### src/rtl/edusoc_data_initiator.sv
// Host-command to SoC data-bus initiator with bus timeout, plus an
// independent interrupt latch/acknowledge path toward the host.
module edusoc_data_initiator #(
  parameter logic [15:0] TIMEOUT_CYCLES = 16'd255
) (
  input  logic        CPU_CLK,
  input  logic        CPU_RES,
  input  logic        CMD_VALID,
  output logic        CMD_READY,
  input  logic        CMD_WE,
  input  logic [3:0]  CMD_BE,
  input  logic [31:0] CMD_ADDR,
  input  logic [31:0] CMD_WDATA,
  output logic        RSP_VALID,
  input  logic        RSP_READY,
  output logic [31:0] RSP_RDATA,
  output logic        RSP_ERR,
  output logic        DATA_REQ,
  input  logic        DATA_VALID,
  output logic        DATA_WE,
  output logic [3:0]  DATA_BE,
  output logic [31:0] DATA_ADDR,
  output logic [31:0] DATA_WDATA,
  input  logic [31:0] DATA_RDATA,
  input  logic        IRQ,
  input  logic [4:0]  IRQ_ID,
  output logic        IRQ_ACK,
  output logic [4:0]  IRQ_ACK_ID,
  output logic        IRQ_PENDING,
  output logic [4:0]  IRQ_PENDING_ID,
  input  logic        IRQ_CLEAR
);

  typedef enum logic [1:0] {IDLE, BUS, RESP} state_t;

  localparam logic [15:0] LAST_CNT = TIMEOUT_CYCLES - 16'd1;

  state_t      state_q;
  logic        cmd_ready_q;
  logic        data_req_q;
  logic        data_we_q;
  logic [3:0]  data_be_q;
  logic [31:0] data_addr_q;
  logic [31:0] data_wdata_q;
  logic        rsp_valid_q;
  logic [31:0] rsp_rdata_q;
  logic        rsp_err_q;
  logic [15:0] cnt_q;
  logic [15:0] cnt_d;
  logic        timeout_hit;

  logic        irq_pending_q, irq_pending_d;
  logic [4:0]  irq_pending_id_q, irq_pending_id_d;
  logic        irq_ack_q, irq_ack_d;
  logic [4:0]  irq_ack_id_q, irq_ack_id_d;

  assign cnt_d       = cnt_q + 16'd1;
  assign timeout_hit = (cnt_q == LAST_CNT);

  // cmd_ready_q stays low through reset and rises on the first edge after release
  always_ff @(posedge CPU_CLK or posedge CPU_RES) begin
    if (CPU_RES) begin
      state_q      <= IDLE;
      cmd_ready_q  <= 1'b0;
      data_req_q   <= 1'b0;
      data_we_q    <= 1'b0;
      data_be_q    <= 4'd0;
      data_addr_q  <= 32'd0;
      data_wdata_q <= 32'd0;
      rsp_valid_q  <= 1'b0;
      rsp_rdata_q  <= 32'd0;
      rsp_err_q    <= 1'b0;
      cnt_q        <= 16'd0;
    end else begin
      case (state_q)
        IDLE: begin
          cmd_ready_q <= 1'b1;
          if (cmd_ready_q && CMD_VALID) begin
            cmd_ready_q <= 1'b0;
            cnt_q       <= 16'd0;
            if (CMD_BE != 4'd0) begin
              state_q      <= BUS;
              data_req_q   <= 1'b1;
              data_we_q    <= CMD_WE;
              data_be_q    <= CMD_BE;
              data_addr_q  <= CMD_ADDR;
              data_wdata_q <= CMD_WDATA;
            end else begin
              state_q     <= RESP;
              rsp_valid_q <= 1'b1;
              rsp_rdata_q <= 32'd0;
              rsp_err_q   <= 1'b1;
            end
          end
        end
        BUS: begin
          cnt_q <= cnt_d;
          // a completion arriving on the timeout cycle still counts as success
          if (DATA_VALID || timeout_hit) begin
            state_q      <= RESP;
            data_req_q   <= 1'b0;
            data_we_q    <= 1'b0;
            data_be_q    <= 4'd0;
            data_addr_q  <= 32'd0;
            data_wdata_q <= 32'd0;
            rsp_valid_q  <= 1'b1;
            rsp_err_q    <= ~DATA_VALID;
            rsp_rdata_q  <= (DATA_VALID && !data_we_q) ? DATA_RDATA : 32'd0;
          end
        end
        RESP: begin
          if (RSP_READY) begin
            state_q     <= IDLE;
            cmd_ready_q <= 1'b1;
            rsp_valid_q <= 1'b0;
            rsp_rdata_q <= 32'd0;
            rsp_err_q   <= 1'b0;
          end
        end
        default: begin
          state_q     <= IDLE;
          cmd_ready_q <= 1'b0;
        end
      endcase
    end
  end

  // IRQ is not re-sampled during the acknowledge pulse cycle
  always_comb begin
    irq_ack_d        = irq_pending_q & IRQ_CLEAR;
    irq_ack_id_d     = irq_ack_d ? irq_pending_id_q : 5'd0;
    irq_pending_d    = irq_pending_q;
    irq_pending_id_d = irq_pending_id_q;
    if (irq_ack_d) begin
      irq_pending_d    = 1'b0;
      irq_pending_id_d = 5'd0;
    end else if (!irq_pending_q && !irq_ack_q && IRQ) begin
      irq_pending_d    = 1'b1;
      irq_pending_id_d = IRQ_ID;
    end
  end

  always_ff @(posedge CPU_CLK or posedge CPU_RES) begin
    if (CPU_RES) begin
      irq_pending_q    <= 1'b0;
      irq_pending_id_q <= 5'd0;
      irq_ack_q        <= 1'b0;
      irq_ack_id_q     <= 5'd0;
    end else begin
      irq_pending_q    <= irq_pending_d;
      irq_pending_id_q <= irq_pending_id_d;
      irq_ack_q        <= irq_ack_d;
      irq_ack_id_q     <= irq_ack_id_d;
    end
  end

  assign CMD_READY      = cmd_ready_q;
  assign DATA_REQ       = data_req_q;
  assign DATA_WE        = data_we_q;
  assign DATA_BE        = data_be_q;
  assign DATA_ADDR      = data_addr_q;
  assign DATA_WDATA     = data_wdata_q;
  assign RSP_VALID      = rsp_valid_q;
  assign RSP_RDATA      = rsp_rdata_q;
  assign RSP_ERR        = rsp_err_q;
  assign IRQ_ACK        = irq_ack_q;
  assign IRQ_ACK_ID     = irq_ack_id_q;
  assign IRQ_PENDING    = irq_pending_q;
  assign IRQ_PENDING_ID = irq_pending_id_q;

endmodule

### config.mk
export PLATFORM = ihp-sg13g2
export DESIGN_NAME = edusoc_data_initiator
export DESIGN_NICKNAME = d
export VERILOG_FILES = /design/src/rtl/edusoc_data_initiator.sv
export SDC_FILE = /design/constraint.sdc
export NUM_CORES = 1
export LEC_CHECK = 0
export ABC_AREA = 1
export BUFFER_PORTS_ARGS = -buffer_cell sg13g2_buf_4
export CORE_MARGIN = 17
export CORE_UTILIZATION = 35
export CTS_CLUSTER_DIAMETER = 30
export CTS_CLUSTER_SIZE = 6
export DETAILED_ROUTE_END_ITERATION = 16
export PLACE_DENSITY = 0.66
export SETUP_SLACK_MARGIN = 0.02
export SYNTH_ARGS = -nofsm -noshare
export SYNTH_HDL_FRONTEND = slang
export SYNTH_SLANG_ARGS = --single-unit
### constraint.sdc
create_clock -name CPU_CLK -period 3.5 [get_ports CPU_CLK]
set_input_delay 0.35 -clock CPU_CLK [delete_from_list [all_inputs] [get_ports CPU_CLK]]
set_output_delay 0.35 -clock CPU_CLK [all_outputs]
set_load 0.01 [all_outputs]
==> flow_summary.yaml, run 1 <==
run_status:
  status: "finished with violations"
  violations: "fanout limit"
setup_path:
  critPathKind: "reg -> reg"
  reg2regPathDepth: 8
  startpoint: "state_q[0]"
  r2r_end: "RSP_RDATA[8]"
  endpoint: "RSP_RDATA[8]"
  reg2reg_slack_ps: 1660
  cp.required_ps: 3750
  cpMostUsedCell: "buf_1"
  cpPeakStageDelay_ps: 460
  setup.worst_path.end_class: "flip-flop"
  crit_slowest_cell: "nand3_1"
  cp_data_arrival_time_ps: 2080
  crit_fanout: 8
  path_cells: "nor2_2 -> o21ai_1 -> nor2b_2 -> nand3_1 -> buf_1 -> buf_1 -> nand2_2 -> nand2_1"
  r2r_start: "state_q[0]"
  startpoint_type: "flip-flop"
detailed_routing:
  drt_iter0_markers: 166
  wl_per_cell_um: 28.11
  wl_metal2_um: 13130
  wl_metal4_um: 189
  dr_total_vias: 5049
  post-route-drc-count: 0
  wirelength_um: 26200
  dr.pass1.iters: 6
  postRouteAntennaNets: 0
  wl_metal3_um: 12880
  routed_via_density: 5.417
place:
  place_congestion: 0.5834
  dp_hpwl_um: 21240
  io_buffer_count: 229
  place_inst: 876
  pre_cts_slack_ps: 1465
yosys:
  synth.avg_cell_area_sq_um: 18.70
  netlist_area_sq_mm: 0.01155
  netlist_instances: 618
  synth_seq_cells: 135
  ys_types: 26
  ys_seq_area_share_pct: 57.24
  synth_nets: 731
  yosysWarnings: 1
timing:
  slew_headroom_pct: 79.47
  tightest_slew_ps: 514.8
  finalSetupViolCount: 0
  fin_ws_ps: 1665
  fin_crit_ps: 1835
  finalCritPeriodShare_pct: 52.44
  tns_ps: 0
  hold_viol: 0
  skew_ps: 9.566
  rsz0062_at_grt: "no"
  hold_ws_ps: 133.2
  fmax_ghz: 0.5448
  maxSlewViolCount: 0
  drv_fanout: 1
floorplanning:
  taps: 0
  initial_core_util_pct: 35.94
  die-width_um: 215.7
  die_area_sq_mm: 0.04652
  die_height_um: 215.7
  design.core.area_sq_mm: 0.03215
  placementRows: 47
  ios: 230
clock_network:
  cts_setup_buffers: 0
  worstSkewPairLatency_ps: 360
  h-tree-depth: 5
  cts_buffers: 49
  clockRootBuffer: "buf_8"
  cts_tree: "done"
  cts.sink_count: 135
  cts-resized-gates: 0
  ctsLongestPathBuffers: 3
  path_clk_slew_ps: 30
  cts_hold_buf: 0
worst_hold_path:
  hp-class: "in -> reg"
layout:
  area_delta_synth_final_pct: 39.57
  n_fill_cell: 1833
  multiInputGateArea_sq_mm: 0.004013
  diodes: 0
  regArea_sq_mm: 0.006613
  finalNetCount: 1040
  final_cells: 932
  drive_gt1_share_pct: 50.97
global_routing:
  grt_pass1_vias: 5585
  grt_pass1_wl_um: 39180
  grt_max_degree: 17
  antenna_found_initial: 0
  grt_overflow: 0
  track_usage_pct: 7.500
power:
  p_leak_nw: 1146
  ir_drop_v: 0.008667
  power.total_mw: 7.255
  p_per_area_mw_per_mm2: 449.9
job:
  max_cap_viol_count: 0
==> routing by layer <==
| metal | up-vias | part of all wire, % | track usage (%) |
|---|---|---|---|
| Metal1 | 2703 | - | - |
| Metal2 | 2311 | 50 | 16.78 |
| Metal3 | 35 | 49 | 13.50 |
| Metal4 | 0 | 0.72 | 0 |
| Metal5 | - | 0 | 0 |
==> Yosys cell counts, drive strengths merged <==
| cell | count | area share [%] |
|---|---|---|
| nand2 | 263 | 22 |
| dfrbpq | 135 | 57 |
| nand3 | 81 | 6.4 |
| buf | 35 | 6.6 |
| inv | 27 | 1.4 |
| nor2 | 23 | 1.7 |
| a21oi | 14 | 1.1 |
| o21ai | 11 | 0.86 |
| nor3 | 10 | 0.91 |
| nor2b | 9 | 0.80 |
| nand2b | 4 | 0.36 |
| nand4 | 3 | 0.28 |
| and2 | 1 | 0.079 |
| nand3b | 1 | 0.11 |
| nor4 | 1 | 0.094 |
==> how the worst min path moves through the flow <==
stage                    from             end  cells past startpoint
2_1_floorplan        cnt_q[7]        cnt_q[7]                      2
6_report            IRQ_CLEAR     IRQ_PENDING                      2
3_3_place_gp    RSP_RDATA[10]   RSP_RDATA[10]                      2
5_1_grt             IRQ_CLEAR     IRQ_PENDING                      2
4_1_cts             IRQ_CLEAR     IRQ_PENDING                      2
3_5_place_dp   DATA_WDATA[29]  DATA_WDATA[29]                      2
==> power breakdown <==
part	internal, mW	switching [mW]
logic	1.00	1.15
clock network	1.36	0.559
registers	2.92	0.266
total	5.28	1.98
==> final cells by class <==
class / instances / area share (%)
sequential: 135 / 41.01
inverter: 27 / 1.035
multi-input combinational: 421 / 24.89
clock inverter: 7 / 0.2363
clock buffer: 49 / 9.327
timing repair buffer: 293 / 23.50
==> cells in the final DEF, fill, tap and decap left out <==
cell,n
a21oi_1,14
and2_1,1
buf_1,63
buf_16,16
buf_2,1
buf_4,229
buf_8,33
dfrbpq_1,135
inv_1,29
inv_2,2
inv_4,3
nand2_1,86
nand2_2,177
nand2b_1,3
nand2b_2,1
nand3_1,81
nand3b_1,1
nand4_1,3
nor2_1,15
nor2_2,8
nor2b_1,6
nor2b_2,3
nor3_1,8
nor3_2,2
nor4_1,1
o21ai_1,11
==> flip-flops by register name (all words and copies together) (netlist names), 2 cells and up <==
signal	flops
DATA_ADDR	32
DATA_WDATA	32
RSP_RDATA	32
cnt_q	16
IRQ_ACK_ID	5
IRQ_PENDING_ID	5
DATA_BE	4
state_q	2
==> cell families after synthesis <==
kind of cell	Yosys count	share of synthesized area, %
AO/OA/AOI/OAI	25	1.963
buffers and inverters	62	8.024
AND/OR/NAND/NOR	396	32.77
flip-flops	135	57.24
==> worst max-delay path, delay by kind of cell, from the launching register on <==
family          cells  cell delay [ps]
buf+inv             2              490
compound gates      1               90
flops               1              270
simple gates        5              870
==> through the flow <==
step	instance area, sq um	util [%]
6_report	16130	50.16
5_1_grt	16130	50.16
4_1_cts	16130	50.16
3_5_place_dp	14580	45.36
3_3_place_gp	14580	45.36
2_1_floorplan	11550	-
Note: power is estimated with default switching activity, not from simulation.
==> inputs of run 2 (changes only) <==
- ABC_AREA: 1 -> 0
- PLACE_DENSITY: 0.66 -> 0.67
- clock period: 3.5 -> 1.7 ns (I/O delays scaled with it)
==> run 2 against run 1 <==
The run still ends with fanout limit unresolved. Largest cell class unchanged. Register-to-register slack worse by 1500 ps. Combinational power up 59%. Cell count up 11%. First-iteration DRC count up 36%. Non-clock buffer count up 122. Synthesized area down 5.9%.
==> flow_summary.yaml, run 2 <==
timing:
  hold_viol: 0
  tns_ps: 0
  tightest_slew_ps: 328.0
  finalCritPeriodShare_pct: 90.37
  fmax_ghz: 0.6509
  maxSlewViolCount: 0
  drv_fanout: 1
  rsz0062_at_grt: "no"
  slew_headroom_pct: 86.92
  finalSetupViolCount: 0
  skew_ps: 17.91
  fin_crit_ps: 1536
global_routing:
  grt_pass1_wl_um: 42610
  grt_max_degree: 17
  grt_overflow: 0
  grt_pass1_vias: 5896
  track_usage_pct: 8.475
  antenna_found_initial: 0
detailed_routing:
  dr_total_vias: 5472
  routed_via_density: 5.272
  dr.pass1.iters: 4
  wirelength_um: 28000
  drt_iter0_markers: 226
  post-route-drc-count: 0
  postRouteAntennaNets: 0
  wl_per_cell_um: 26.98
setup_path:
  cp.required_ps: 1930
  cp_data_arrival_time_ps: 1770
  crit_fanout: 8
  critPathKind: "in -> reg"
  startpoint_type: "input port"
  setup.worst_path.end_class: "flip-flop"
clock_network:
  worstSkewPairLatency_ps: 370
  h-tree-depth: 5
  cts-resized-gates: 0
  cts_buffers: 49
  cts_tree: "done"
  cts.sink_count: 135
  cts_setup_buffers: 0
  path_clk_slew_ps: 20
  clockRootBuffer: "buf_8"
  ctsLongestPathBuffers: 3
floorplanning:
  ios: 230
  placementRows: 46
  taps: 0
  initial_core_util_pct: 35.60
  die_area_sq_mm: 0.04421
  design.core.area_sq_mm: 0.03055
  die-width_um: 210.3
  die_height_um: 210.3
yosys:
  yosysTopAreaCellShare_pct: 60.82
  synth_nets: 720
  synth_commonest_cells: "nand2_1 (177), dfrbpq_1 (135), o21ai_1 (111), inv_1 (49), nor2_1 (19)"
  synth_seq_cells: 135
  synthTopCellsByArea: "dfrbpq_1 (61%), nand2_1 (12%), o21ai_1 (9.3%), inv_1 (2.5%), buf_16 (2.1%)"
  synth_top_area_cell: "dfrbpq_1"
  yosysWarnings: 1
  yosysMostFrequentCell: "nand2_1"
  ys_types: 34
  synth.avg_cell_area_sq_um: 17.91
  netlist_instances: 607
  ys.flop_type: "dfrbpq_1"
  netlist_area_sq_mm: 0.01087
  ys_seq_area_share_pct: 60.82
job:
  max_cap_viol_count: 0
place:
  place_congestion: 0.5757
  io_buffer_count: 229
  dp_hpwl_um: 19920
  place_inst: 878
power:
  p_per_area_mw_per_mm2: 784.9
  p_leak_nw: 1005
  ir_drop_v: 0.007240
layout:
  n_fill_cell: 1528
  area_delta_synth_final_pct: 60.29
  diodes: 0
  final_cell_mix: "buf_4 (229), nand2_1 (177), dfrbpq_1 (135), o21ai_1 (111), dlygate4sd3_1 (104)"
  drive_gt1_share_pct: 28.52
  regArea_sq_mm: 0.006613
  final_cells: 1038
  multiInputGateArea_sq_mm: 0.003340
  final_common_cell: "buf_4"
  finalNetCount: 1146
worst_hold_path:
  hp-class: "in -> reg"
run_status:
  violations: "fanout limit"
  status: "finished with violations"
[run 2: changes by cell type in the layout (fill, tap and decap cells not counted), sizes merged, moves of 8 or more]
| cell | previous run | this run |
|---|---|---|
| inv | 34 | 56 |
| a21oi | 14 | 4 |
| xor2 | 0 | 9 |
| dlygate4sd3 | 0 | 104 |
| nor3 | 10 | 2 |
| nand3 | 81 | 6 |
| nand2 | 263 | 177 |
| buf | 342 | 360 |
| o21ai | 11 | 111 |
[run 2: repair_timing]
| action | CTS | global route |
|---|---|---|
| setup endpoints to repair | 0 | 0 |
| hold endpoints to repair | 104 | 0 |
| hold buffers | 104 | 0 |
[run 2: final timing paths]
path	start	endpoint	slack, ps	cells after the start
setup / recovery	CMD_BE[1]	DATA_ADDR[6]	160	8
hold / removal	IRQ_CLEAR	IRQ_ACK	50	2
setup reg to reg	cnt_q[4]	DATA_ADDR[7]	180	7
hold reg to reg	IRQ_PENDING_ID[2]	IRQ_ACK_ID[2]	290	1
max in group asynchronous	CPU_RES	DATA_ADDR[12]	1040	4
min in group asynchronous	CPU_RES	RSP_RDATA[3]	220	3
[run 2: kinds of logic after synthesis]
logic type             count (synthesis)  share of synthesized area [%]
AO/OA/AOI/OAI                        125                          10.73
AND/OR/NAND/NOR                      243                          17.85
XOR/XNOR                              11                          1.468
buffers and inverters                 89                          8.460
multiplexers                           4                         0.6675
flip-flops                           135                          60.82
[run 2: cell type report]
type	count	share of cell area, %
clock buffer	49	8.630
sequential	135	37.95
inverter	49	1.541
multi-input combinational	383	19.17
timing repair buffer	415	32.50
clock inverter	7	0.2186
[run 2: metal layers]
metal	GRT usage, %	up-vias	routed length, um
Metal3	14.61	49	13570
Metal2	19.83	2490	14270
Metal5	0	-	0
Metal4	0	0	165
Metal1	-	2933	-
[run 2: worst max-delay path, stage by stage]
cell	delay, ps
dlygate4sd3_1	380
buf_4	90
nor4_1	270
nand2b_1	260
buf_2	190
buf_1	190
nand2_1	110
o21ai_1	110
[run 2: stage by stage]
| step | util (%) | hold slack [ps] | power (mW) | area [sq um] | setup slack [ps] |
|---|---|---|---|---|---|
| final | 57.06 | 46.85 | 13.68 | 17430 | 163.7 |
| after detailed placement | 46.45 | 277.3 | 9.546 | 14190 | 163.9 |
| after CTS | 57.06 | 32.45 | 13.68 | 17430 | 180.8 |
| after global routing | 57.06 | 14.59 | 14.28 | 17430 | 52.55 |
| after global placement | 46.45 | 283.6 | 9.508 | 14190 | 195.5 |
| after floorplan | - | 265.5 | 7.924 | 10880 | 143.0 |
[run 2: where the power goes]
part	total, mW	switching (mW)	internal (mW)
Clock	3.96	1.16	2.80
Combinational	3.43	1.65	1.79
Sequential	6.29	0.453	5.84
